`config.mk`:
```
export PLATFORM = ihp-sg13g2
export DESIGN_NAME = btb_fetch_pc
export DESIGN_NICKNAME = d
export VERILOG_FILES = /design/src/rtl/btb_fetch_pc.sv
export SDC_FILE = /design/constraint.sdc
export NUM_CORES = 1
export LEC_CHECK = 0
export ABC_AREA = 1
export BUFFER_PORTS_ARGS = -buffer_cell sg13g2_buf_4
export CORE_MARGIN = 20
export CORE_UTILIZATION = 53
export DETAILED_ROUTE_END_ITERATION = 10
export GPL_ROUTABILITY_DRIVEN = 0
export GPL_TIMING_DRIVEN = 0
export PLACE_DENSITY = 0.78
export SYNTH_ARGS = -nofsm -noshare
export SYNTH_HDL_FRONTEND = slang
export SYNTH_SLANG_ARGS = --single-unit
```
`constraint.sdc`:
```
create_clock -name clk -period 2.5 [get_ports clk]
set_clock_uncertainty 0.1 [all_clocks]
set_input_delay 0.25 -clock clk [delete_from_list [all_inputs] [get_ports clk]]
set_output_delay 0.25 -clock clk [all_outputs]
set_load 0.01 [all_outputs]
```
`src/rtl/btb_fetch_pc.sv`:
```
`default_nettype none
// ============================================================================
// Module   : btb_fetch_pc
// Purpose  : Fetch-side PC generator and prediction tracker around a branch
//            target buffer. It issues the fetch PC, which is also the BTB
//            lookup address, and uses the BTB hit/taken/target response to
//            choose the next PC. Every issued prediction is held in an
//            in-order in-flight queue and compared with the EX-stage outcome.
//            The block then drives the BTB update, the mispredict flag and
//            the pipeline flush/redirect.
// Revision : 1.0 - initial release
// ----------------------------------------------------------------------------
// Ports
//   clk           in   clock
//   rst           in   asynchronous active-low reset
//   fetch_ready   in   IF/ID can accept an instruction this cycle
//   btb_valid     in   BTB hit for PC
//   btb_target    in   BTB predicted target
//   btb_taken     in   BTB taken prediction
//   ex_valid      in   instruction retires from EX (program order)
//   ex_pc         in   PC of the retiring instruction
//   ex_is_branch  in   retiring instruction is a control transfer
//   ex_taken      in   resolved direction
//   ex_target     in   resolved target
//   PC            out  fetch PC / BTB lookup address
//   fetch_valid   out  PC is issued to IF this cycle
//   pred_taken_o  out  prediction sent with the fetched instruction
//   update        out  BTB write enable
//   updatePC      out  BTB update address
//   updateTarget  out  BTB update target
//   mispredicted  out  prediction was wrong
//   flush         out  kill younger instructions in IF/ID/EX
//   order_err     out  sticky retire-order / empty-queue error
// ============================================================================
module btb_fetch_pc #(
  parameter logic [31:0] RESET_PC = 32'h0000_0000,
  parameter int          DEPTH    = 4
) (
  input  logic        clk,
  input  logic        rst,
  input  logic        fetch_ready,
  input  logic        btb_valid,
  input  logic [31:0] btb_target,
  input  logic        btb_taken,
  input  logic        ex_valid,
  input  logic [31:0] ex_pc,
  input  logic        ex_is_branch,
  input  logic        ex_taken,
  input  logic [31:0] ex_target,
  output logic [31:0] PC,
  output logic        fetch_valid,
  output logic        pred_taken_o,
  output logic        update,
  output logic [31:0] updatePC,
  output logic [31:0] updateTarget,
  output logic        mispredicted,
  output logic        flush,
  output logic        order_err
);

  localparam int PW = (DEPTH > 1) ? $clog2(DEPTH) : 1;
  localparam int CW = PW + 1;
  localparam logic [CW-1:0] C_FULL = CW'(DEPTH);

  typedef enum logic [0:0] {
    ST_RUN    = 1'b0,
    ST_BUBBLE = 1'b1
  } state_t;

  state_t        r_state;
  state_t        w_state_nxt;
  logic [31:0]   r_pc;
  logic [31:0]   w_pc_nxt;
  logic [PW-1:0] r_head;
  logic [PW-1:0] r_tail;
  logic [CW-1:0] r_count;
  logic [CW-1:0] w_count_nxt;
  logic          r_order_err;

  logic [31:0]   r_q_pc   [DEPTH];
  logic          r_q_pred [DEPTH];
  logic [31:0]   r_q_tgt  [DEPTH];

  logic          w_empty;
  logic          w_full;
  logic          w_pred;
  logic          w_push;
  logic          w_pop;
  logic          w_mis;
  logic          w_upd;
  logic          w_head_pred;
  logic [31:0]   w_head_pc;
  logic [31:0]   w_head_tgt;
  logic [31:0]   w_redirect;
  logic          w_order_bad;

  assign w_empty     = (r_count == '0);
  assign w_full      = (r_count == C_FULL);
  assign w_head_pc   = r_q_pc[r_head];
  assign w_head_pred = r_q_pred[r_head];
  assign w_head_tgt  = r_q_tgt[r_head];

  // Combinational outputs are qualified with rst so they read 0 while reset
  // is held, regardless of what the fetch/EX inputs are doing.
  assign w_pred = rst & btb_valid & btb_taken;
  assign w_pop  = rst & ex_valid & ~w_empty;
  assign w_upd  = w_pop & ex_is_branch;

  // A non-branch that was predicted taken was fetched down a bogus path and
  // must be redirected to its fall-through address.
  always_comb begin
    w_mis = 1'b0;
    if (w_pop) begin
      if (ex_is_branch)
        w_mis = (w_head_pred != ex_taken) |
                (ex_taken & (w_head_tgt != ex_target));
      else
        w_mis = w_head_pred;
    end
  end

  // Full is the registered occupancy, so a pop in the same cycle does not
  // open a slot for a push until the next cycle.
  assign w_push = rst & (r_state == ST_RUN) & fetch_ready & ~w_full & ~w_mis;

  assign w_redirect  = (ex_taken & ex_is_branch) ? ex_target : (ex_pc + 32'd4);
  assign w_order_bad = rst & ex_valid & (w_empty | (ex_pc != w_head_pc));

  assign PC           = r_pc;
  assign fetch_valid  = w_push;
  assign pred_taken_o = w_pred;
  assign update       = w_upd;
  assign updatePC     = w_upd ? ex_pc : 32'h0;
  assign updateTarget = w_upd ? ex_target : 32'h0;
  assign mispredicted = w_mis;
  assign flush        = w_mis;
  assign order_err    = r_order_err;

  always_comb begin
    w_state_nxt = r_state;
    case (r_state)
      ST_RUN:    if (w_mis) w_state_nxt = ST_BUBBLE;
      ST_BUBBLE: w_state_nxt = ST_RUN;
      default:   w_state_nxt = ST_RUN;
    endcase
  end

  always_comb begin
    w_pc_nxt = r_pc;
    if (w_mis)
      w_pc_nxt = w_redirect;
    else if (w_push)
      w_pc_nxt = w_pred ? btb_target : (r_pc + 32'd4);
  end

  always_comb begin
    w_count_nxt = r_count;
    case ({w_push, w_pop})
      2'b10:   w_count_nxt = r_count + CW'(1);
      2'b01:   w_count_nxt = r_count - CW'(1);
      default: w_count_nxt = r_count;
    endcase
  end

  always_ff @(posedge clk or negedge rst) begin
    if (!rst) begin
      r_state     <= ST_RUN;
      r_pc        <= RESET_PC;
      r_head      <= '0;
      r_tail      <= '0;
      r_count     <= '0;
      r_order_err <= 1'b0;
    end else begin
      r_state <= w_state_nxt;
      r_pc    <= w_pc_nxt;
      if (w_order_bad)
        r_order_err <= 1'b1;
      if (w_mis) begin
        r_head  <= '0;
        r_tail  <= '0;
        r_count <= '0;
      end else begin
        if (w_push) r_tail <= r_tail + PW'(1);
        if (w_pop)  r_head <= r_head + PW'(1);
        r_count <= w_count_nxt;
      end
    end
  end

  // Entry storage needs no reset: it is only read while the count says the
  // entry is occupied.
  always_ff @(posedge clk) begin
    if (w_push) begin
      r_q_pc[r_tail]   <= r_pc;
      r_q_pred[r_tail] <= w_pred;
      r_q_tgt[r_tail]  <= btb_target;
    end
  end

endmodule
`default_nettype wire

```
==> run metrics, run 1 <==
worst min-delay path class=in -> reg; unrepaired setup endpoints after global routing=yes; Clock Sink Count=301; Worst-Skew Late Latency=0.34 ns; pins over their fanout limit=0; nature of the critical path endpoint=flip-flop; TAP cells=0; Arrival @ worst endpoint=3.45 ns; largest net degree at the start of global routing=9; status=finished with violations; row cnt=62; Final period util=136%; pre-CTS setup slack=-2.12 ns; drt initial violations=3628; Reg2Reg Setup Slack=-0.91 ns; CTS root buffer=buf_8; grt Metal4 use=8.60%; Max Cap Viol=0; synthesis warning total=1; DRT Wirelength=135 mm; Seq/Total Area, Yosys=49.0%; Critical Path Fanout Max=8; failing checks=setup timing; n_diodes=0; fmax=293 MHz; Metal3 Use GR=30.3%; antenna violation net count after detailed routing=0; number of buffers created by CTS=47; ratio of cells with drive above 1 in the final layout=23.1%; Worst Tran Pin Value=0.372 ns; commonest cells after routing, fill and taps aside=nand2_1, o21ai_1, dfrbpq_1; Multi-input gate area=13000 um2; Hold Buf Count CTS=0; routed wire length per instance=48.0 um; Setup-failing EPs final=345; Initial Utilization=54.0%; Syn Area/Cell=14.6 um2; GR Util Metal2=44.9%; GR Util All Layers=20.7%; commonest non-fill, non-tap cell in the layout=nand2_1; Pwr Density=557 nW/um2; fin util=79.6%; Syn-to-layout area delta=47.5%; CP startpoint kind=flip-flop; DR pass1 iterations=6; Rel. slew slack=85.2%; WHS=0.0456 ns; Core Area=55800 um2; final hold violation count=0; vias in the first global route=19400; WP data required=2.54 ns; die area=77500 um2; Clk pin slew, worst setup/hold paths=0.03 ns; first-pass GRT wire length=174 mm; Clock Tree Buf Depth=3; Yosys reg bits=301; I/O Buffers=194; H-tree level count=3; Residual DRC=0; setup ws final=-0.911 ns; Mapped Cells=2069; Final Critical Period=3.41 ns; initial antenna violation count=0; Final HPWL DP=82.5 mm; CTS tree=built; busiest layer in global routing=Metal2; vias=21800; number of nets in the layout=2926; FILL cells=1836; grt ovf=0; DIE HEIGHT=278 um; Die Wd=278 um; Final Slew Violations=0; largest vdd supply drop=8.37 mV; Sequential Area=14800 um2; Pleak=1220 nW; Synth cell types=32; Via density=7.72; io pins=206; WS Path Type=reg -> reg; Post-Syn Area=30100 um2
==> what timing repair did <==
item,in CTS,in global routing
endpoints found under the setup margin,350,345
resized for setup,638,71
gates cloned,0,0
setup buffers,100,39
pin swaps,51,27
==> synthesized netlist by cell type, drive strengths merged <==
library cell / instances / share of area (%)
nand2: 459 / 11
and4: 4 / 0.19
nor3: 16 / 0.72
dfrbpq: 301 / 49
nor2b: 15 / 0.45
nor4: 14 / 0.51
nand2b: 13 / 0.39
xnor2: 43 / 2.1
a21o: 59 / 2.5
tiehi: 1 / 0.024
xor2: 5 / 0.24
buf: 169 / 5.7
and2: 11 / 0.33
nand3: 65 / 2.0
a21oi: 214 / 6.4
inv: 170 / 3.2
a22oi: 14 / 0.50
o21ai: 365 / 11
a221oi: 6 / 0.29
and3: 3 / 0.13
nor2: 105 / 2.5
nand4: 14 / 0.51
nand3b: 2 / 0.084
mux2: 1 / 0.060
==> final cells by class <==
cell class                      instances  area share [%]
Inverter                              170            2.22
Sequential cell                       301            33.2
Buffer                                149            6.81
Clock buffer                           50            4.62
Tie cell                              260            4.25
Multi-Input combinational cell       1428            29.3
Timing Repair Buffer                  465            19.6
==> cell families (layout without fill, tap and decap cells) <==
| logic type | count (synthesis) | count (layout) | share of synthesized area, % |
|---|---|---|---|
| buffers and inverters | 339 | 834 | 8.91 |
| flip-flops | 301 | 301 | 49.0 |
| AO/OA/AOI/OAI | 658 | 658 | 20.7 |
| AND/OR/NAND/NOR | 721 | 721 | 19.0 |
| multiplexers | 1 | 1 | 0.0603 |
| other | 1 | 260 | 0.0241 |
| XOR/XNOR | 48 | 48 | 2.31 |
==> registers in the layout (all words and copies together) (netlist names) <==
name and cells:
order_err 1, r_tail 2, r_count 3, r_q_pc 128
PC 32, r_state 1, r_q_tgt 128, r_q_pred 4
r_head 2
==> where the power goes <==
group          internal (W)  switching [W]
logic               0.00399        0.00592
registers           0.00951        0.00110
clock network       0.00261        0.00159
total                0.0161        0.00861
==> final timing paths <==
| path | startpoint | endpoint | cells after the start |
|---|---|---|---|
| max | r_head[1] | r_q_tgt[2][0] | 25 |
| min | ex_valid | order_err | 3 |
| max reg2reg | r_head[1] | r_q_tgt[2][0] | 25 |
| min reg2reg | r_state | r_state | 1 |
| max in group asynchronous | rst | r_tail[0] | 5 |
| min in group asynchronous | rst | r_tail[1] | 2 |
==> critical path, cell delays in order (launching register included) <==
cell and delay (ns):
dfrbpq_2 0.23, buf_8 0.10, buf_8 0.09, buf_8 0.08
buf_8 0.09, buf_4 0.12, buf_8 0.10, a21oi_1 0.04
a22oi_1 0.22, nor2_1 0.11, nor4_1 0.24, and4_1 0.23
nand4_1 0.17, nand2b_2 0.10, buf_8 0.09, nand2_2 0.07
buf_8 0.12, inv_8 0.03, nand3_1 0.09, buf_4 0.12
buf_1 0.09, buf_2 0.10, buf_16 0.09, buf_16 0.07
buf_16 0.08, o21ai_1 0.22
==> routing by layer <==
layer | vias up | wire, um
Metal3 | 3069 | 51900
Metal2 | 9802 | 48400
Metal5 | - | 5670
Metal1 | 8340 | -
Metal4 | 569 | 29500
==> metrics by stage <==
stage | power, W | instances | area, um2 | setup TNS, ns
final | 0.0247 | 2823 | 44400 | -222.33
after global routing | 0.0250 | 2823 | 44400 | -220.35
after CTS | 0.0229 | 2800 | 44000 | -101.66
after detailed placement | 0.0169 | 2658 | 35800 | -544.95
after global placement | 0.0162 | 2522 | 34800 | -210.66
after floorplan | 0.0139 | 2328 | 32000 | 0
Note: power is estimated with default switching activity, not from simulation.
==> inputs of run 2 (changes only) <==
--- a/config.mk
+++ b/config.mk
@@ -9,10 +9,11 @@
 export BUFFER_PORTS_ARGS = -buffer_cell sg13g2_buf_4
 export CORE_MARGIN = 20
 export CORE_UTILIZATION = 53
+export CTS_CLUSTER_SIZE = 8
 export DETAILED_ROUTE_END_ITERATION = 10
 export GPL_ROUTABILITY_DRIVEN = 0
 export GPL_TIMING_DRIVEN = 0
-export PLACE_DENSITY = 0.78
+export PLACE_DENSITY_LB_ADDON = 0.05
 export SYNTH_ARGS = -nofsm -noshare
 export SYNTH_HDL_FRONTEND = slang
 export SYNTH_SLANG_ARGS = --single-unit
==> run metrics, run 2 (same netlist as run 1, synthesis figures left out) <==
status=finished with violations; failing checks=setup timing; Final Slew Violations=0 (unchanged); placed cell area=35800 um2 (about the same); initial antenna violation count=0 (unchanged); Critical path buffers and inverters=16 (+1); WHS=0.102 ns (+0.0563 ns); drt initial violations=2430 (-33%); Via density=7.14 (-7.4%); Final period util=125% (-12 points); n_diodes=0 (unchanged); Pwr Density=542 nW/um2 (-2.6%); CP startpoint kind=flip-flop; Clock Tree Buf Depth=3 (unchanged); Final Critical Period=3.11 ns (-0.297 ns); slowest stage delay, CP=0.24 ns (about the same); largest vdd supply drop=11.6 mV (+38%); CTS tree=built; Core Area=55800 um2 (unchanged); WP data required=2.55 ns (about the same); Arrival @ worst endpoint=3.17 ns (-0.28 ns); Syn-to-layout area delta=50.4%; Pleak=1160 nW (-5.0%); DR pass1 iterations=5 (-1); Hold Buf Count CTS=0 (unchanged); commonest non-fill, non-tap cell in the layout=nand2_1; nature of the critical path endpoint=flip-flop; TAP cells=0 (unchanged); Max Cap Viol=0 (unchanged); vias in the first global route=17500 (-9.8%); pins over their fanout limit=0 (unchanged); Worst-Skew Late Latency=0.33 ns (about the same); Die Wd=278 um (unchanged); Final Non-Filler Cells=2834 (+0.39%); slowest CP cell=and4_1; Reg2Reg Setup Slack=-0.61 ns (+0.30 ns); fin util=81.2% (+1.6 points); fmax=321 MHz (+9.5%); worst min-delay path class=in -> reg; vias=20200 (-7.0%); number of buffers created by CTS=47 (unchanged); grt ovf=0 (unchanged); largest net degree at the start of global routing=9 (unchanged); WS Path Type=reg -> reg; final hold violation count=0 (unchanged); io pins=206 (unchanged); Final HPWL DP=83.2 mm (+0.87%); die area=77500 um2 (unchanged); antenna violation net count after detailed routing=0 (unchanged); CP top delay family=buffers and inverters; Residual DRC=0 (unchanged); number of nets in the layout=2937 (+0.38%); commonest cells after routing, fill and taps aside=nand2_1, o21ai_1, dfrbpq_1; CP most frequent cell=buf_16; Worst Tran Pin Value=0.364 ns (-0.00845 ns); first-pass GRT wire length=153 mm (-12%); routed wire length per instance=43.4 um (-9.5%); pre-CTS setup slack=-2.20 ns (-0.0758 ns); GR Util All Layers=18.3% (-2.5 points); Setup-failing EPs final=302 (-12%); I/O Buffers=194 (unchanged); DIE HEIGHT=278 um (unchanged); row cnt=62 (unchanged); Initial Utilization=54.0% (unchanged); Critical Path Fanout Max=8 (unchanged); Clk pin slew, worst setup/hold paths=0.03 ns (about the same); ratio of cells with drive above 1 in the final layout=25.2% (+2.1 points); unrepaired setup endpoints after global routing=yes; DRT Wirelength=123 mm (-9.1%); fin area=45300 um2 (+2.0%); Inst Count DP=2659 (+0.038%); setup ws final=-0.615 ns (+0.297 ns); H-tree level count=3 (unchanged); Clock Sink Count=301 (unchanged); CTS root buffer=buf_8; Rel. slew slack=85.5% (+0.34 points)
-- run 2: worst paths after layout --
path,start,endpoint,cells past startpoint
min in group asynchronous,rst,PC[16],2
worst min register to register,r_state,r_state,1
max in group asynchronous,rst,r_state,4
worst max-delay path,r_head[0],r_q_pred[3],26
worst min-delay path,btb_target[16],r_q_tgt[1][16],3
worst max register to register,r_head[0],r_q_pred[3],26
-- run 2: metal layers --
layer	up-vias	wire length, um	GRT usage [%]
Metal1	8361	-	-
Metal3	2245	51600	30.5
Metal4	283	18900	2.88
Metal2	9359	48800	40.3
Metal5	-	3800	0.534
-- run 2: layout make-up --
class | count | area [um2]
inverter | 170 | 992
multi-input combinational | 1428 | 13200
timing repair buffer | 470 | 9070
fill | 1955 | 10500
sequential | 301 | 14800
clock buffer | 50 | 2050
tie | 260 | 1890
buffer | 155 | 3370
-- run 2: what timing repair did --
action / CTS / global route
gates resized for setup: 514 / 301
endpoints found under the setup margin: 346 / 356
setup buffers: 100 / 53
pin swaps: 41 / 63
-- run 2: worst reg2reg max path: cells and delay by family, from the launching register on --
family                 cells  stage delay, ns
buffers and inverters     16            1.45
flip-flops                 1            0.21
AO/OA/AOI/OAI              4            0.47
AND/OR/NAND/NOR            6            0.74
-- run 2: where the power goes --
| group | switching [W] | internal, W |
|---|---|---|
| logic | 0.00555 | 0.00434 |
| registers | 0.00101 | 0.00951 |
| clock network | 0.00154 | 0.00261 |
-- run 2: metrics by stage --
step	power (W)	TNS, ns
floorplan	0.0139	0
global placement	0.0163	-229.71
detailed placement	0.0169	-564.61
CTS	0.0225	-72.73
global route	0.0251	-169.36
finish	0.0246	-140.04
==> inputs of run 3 (changes only) <==
--- a/config.mk
+++ b/config.mk
@@ -11,7 +11,6 @@
 export CORE_UTILIZATION = 53
 export CTS_CLUSTER_SIZE = 8
 export DETAILED_ROUTE_END_ITERATION = 10
-export GPL_ROUTABILITY_DRIVEN = 0
 export GPL_TIMING_DRIVEN = 0
 export PLACE_DENSITY_LB_ADDON = 0.05
 export SYNTH_ARGS = -nofsm -noshare
==> constraint.sdc (replaced) <==
create_clock -name clk -period 2.5 [get_ports clk]
set_clock_uncertainty 0.1 [all_clocks]
set_input_delay 0.5 -clock clk [delete_from_list [all_inputs] [get_ports clk]]
set_output_delay 0.5 -clock clk [all_outputs]
set_load 0.01 [all_outputs]
==> run metrics, run 3 (same netlist as run 1, synthesis figures left out) <==
CP startpoint kind=flip-flop; Core Area=55800 um2 (unchanged); first-pass GRT wire length=143 mm (-6.4%); Final period util=128% (+3.6 points); Final Slew Violations=0 (unchanged); pre-CTS setup slack=-1.99 ns (+0.209 ns); Hold Buf Count CTS=0 (unchanged); io pins=206 (unchanged); Final HPWL DP=83.1 mm (-0.22%); Reg2Reg Depth=30 (+15%); r2r startpoint=r_head[0]; placed cell area=35800 um2 (about the same); Tot Pwr=0.0235 W (-4.2%); wire length on Metal2=45.2 mm (-7.4%); unrepaired setup endpoints after global routing=yes; Critical Path Fanout Max=6 (-2); Rel. slew slack=86.3% (+0.80 points); Worst Setup EP=PC[18]; Syn-to-layout area delta=44.3%; ratio of cells with drive above 1 in the final layout=20.9% (-4.3 points); largest vdd supply drop=29.2 mV (+150%); vias in the first global route=17100 (-2.1%); antenna violation net count after detailed routing=0 (unchanged); Residual DRC=0 (unchanged); pins over their fanout limit=0 (unchanged); Clock Sink Count=301 (unchanged); vias=19200 (-5.0%); Final Critical Period=3.20 ns (+0.0902 ns); GP Congestion=0.591; Inst Count DP=2659 (unchanged); r2r endpoint=PC[18]; Max Cap Viol=0 (unchanged); worst min-delay path class=reg -> reg; routed wire length per instance=40.0 um (-7.8%); TAP cells=0 (unchanged); Critical Path Start=r_head[0]; DR top layer=Metal5; drt initial violations=2212 (-9.0%); status=finished with violations; commonest non-fill, non-tap cell in the layout=nand2_1; WP data required=2.59 ns (+0.04 ns); Pleak=1210 nW (+4.1%); Die Wd=278 um (unchanged); Pwr Density=541 nW/um2 (-0.20%); DIE HEIGHT=278 um (unchanged); Initial Utilization=54.0% (unchanged); Final Non-Filler Cells=2828 (-0.21%); I/O Buffers=194 (unchanged); grt ovf=0 (unchanged); DRT Wirelength=113 mm (-8.0%); Clock Tree Buf Depth=3 (unchanged); fin area=43500 um2 (-4.0%); Routed Metal4 length=15.4 mm (-19%); slowest stage delay, CP=0.20 ns (-0.04 ns); CTS tree=built; Via density=6.80 (-4.8%); CP most frequent cell=buf_1; DR pass1 iterations=5 (unchanged); Setup-failing EPs final=346 (+15%); WS Path Type=reg -> reg; Clk pin slew, worst setup/hold paths=0.03 ns (about the same); nature of the critical path endpoint=flip-flop; n_diodes=0 (unchanged); Worst-Skew Late Latency=0.32 ns (about the same); H-tree level count=3 (unchanged); failing checks=setup timing; die area=77500 um2 (unchanged); setup ws final=-0.705 ns (-0.0902 ns); initial antenna violation count=0 (unchanged); Arrival @ worst endpoint=3.30 ns (+0.13 ns); GR Util All Layers=17.1% (-1.1 points); fmax=312 MHz (-2.8%); commonest cells after routing, fill and taps aside=nand2_1, o21ai_1, dfrbpq_1; row cnt=62 (unchanged); CTS root buffer=buf_8; slowest CP cell=nor4_1; largest net degree at the start of global routing=9 (unchanged); number of nets in the layout=2931 (-0.20%); DR WL Metal3=49.5 mm (-4.1%); number of buffers created by CTS=47 (unchanged); Reg2Reg Setup Slack=-0.70 ns (-0.09 ns); final hold violation count=0 (unchanged); Worst Tran Pin Value=0.344 ns (-0.0200 ns)
## run 3: what timing repair did
item | 4_1_cts | 5_1_grt
pin swaps | 15 | 29
endpoints found under the setup margin | 358 | 347
setup buffers | 49 | 86
resized for setup | 260 | 332
## run 3: worst max-delay path, delay by kind of cell (launching register included)
family                 cells  cell delay (ns)
and+or+nand+nor            9             1.16
AOI/OAI and AO/OA          4             0.33
DFF                        1             0.19
buffers and inverters     17             1.28
## run 3: layout make-up
class	instances	area, um2
clock buffers	50	2050
fillers	2150	12300
flip-flops and latches	301	14800
tie cells	260	1890
plain buffers	159	3050
repair buffers	460	7810
inverters	170	1010
multi-input cells	1428	12900
## run 3: power by group
part | switching, W | internal (W)
clock network | 0.00152 | 0.00261
logic | 0.00512 | 0.00384
registers | 0.000922 | 0.00951
total | 0.00756 | 0.0160
## run 3: worst min-delay path by stage
stage                     startpoint       to  slack [ns]  cells past startpoint
after detailed placement     r_state  r_state        0.14                      1
after floorplan              r_state  r_state        0.13                      1
after global placement       r_state  r_state        0.14                      1
final                        r_state  r_state        0.16                      1
after global routing         r_state  r_state        0.17                      1
after CTS                    r_state  r_state        0.15                      1
## run 3: layer usage
layer | global-route usage [%] | vias to the layer above
Metal5 | 1.19 | -
Metal4 | 1.88 | 180
Metal3 | 29.1 | 1800
Metal2 | 37.2 | 8893
Metal1 | - | 8366
## run 3: stage by stage
stage | util [%] | TNS (ns) | hold slack (ns)
after detailed placement | 64.2 | -519.32 | 0.143
after global placement | 62.4 | -232.55 | 0.140
after global routing | 77.9 | -162.08 | 0.169
after CTS | 71.0 | -80.38 | 0.151
after floorplan | - | -1.01 | 0.129
final | 77.9 | -142.97 | 0.159
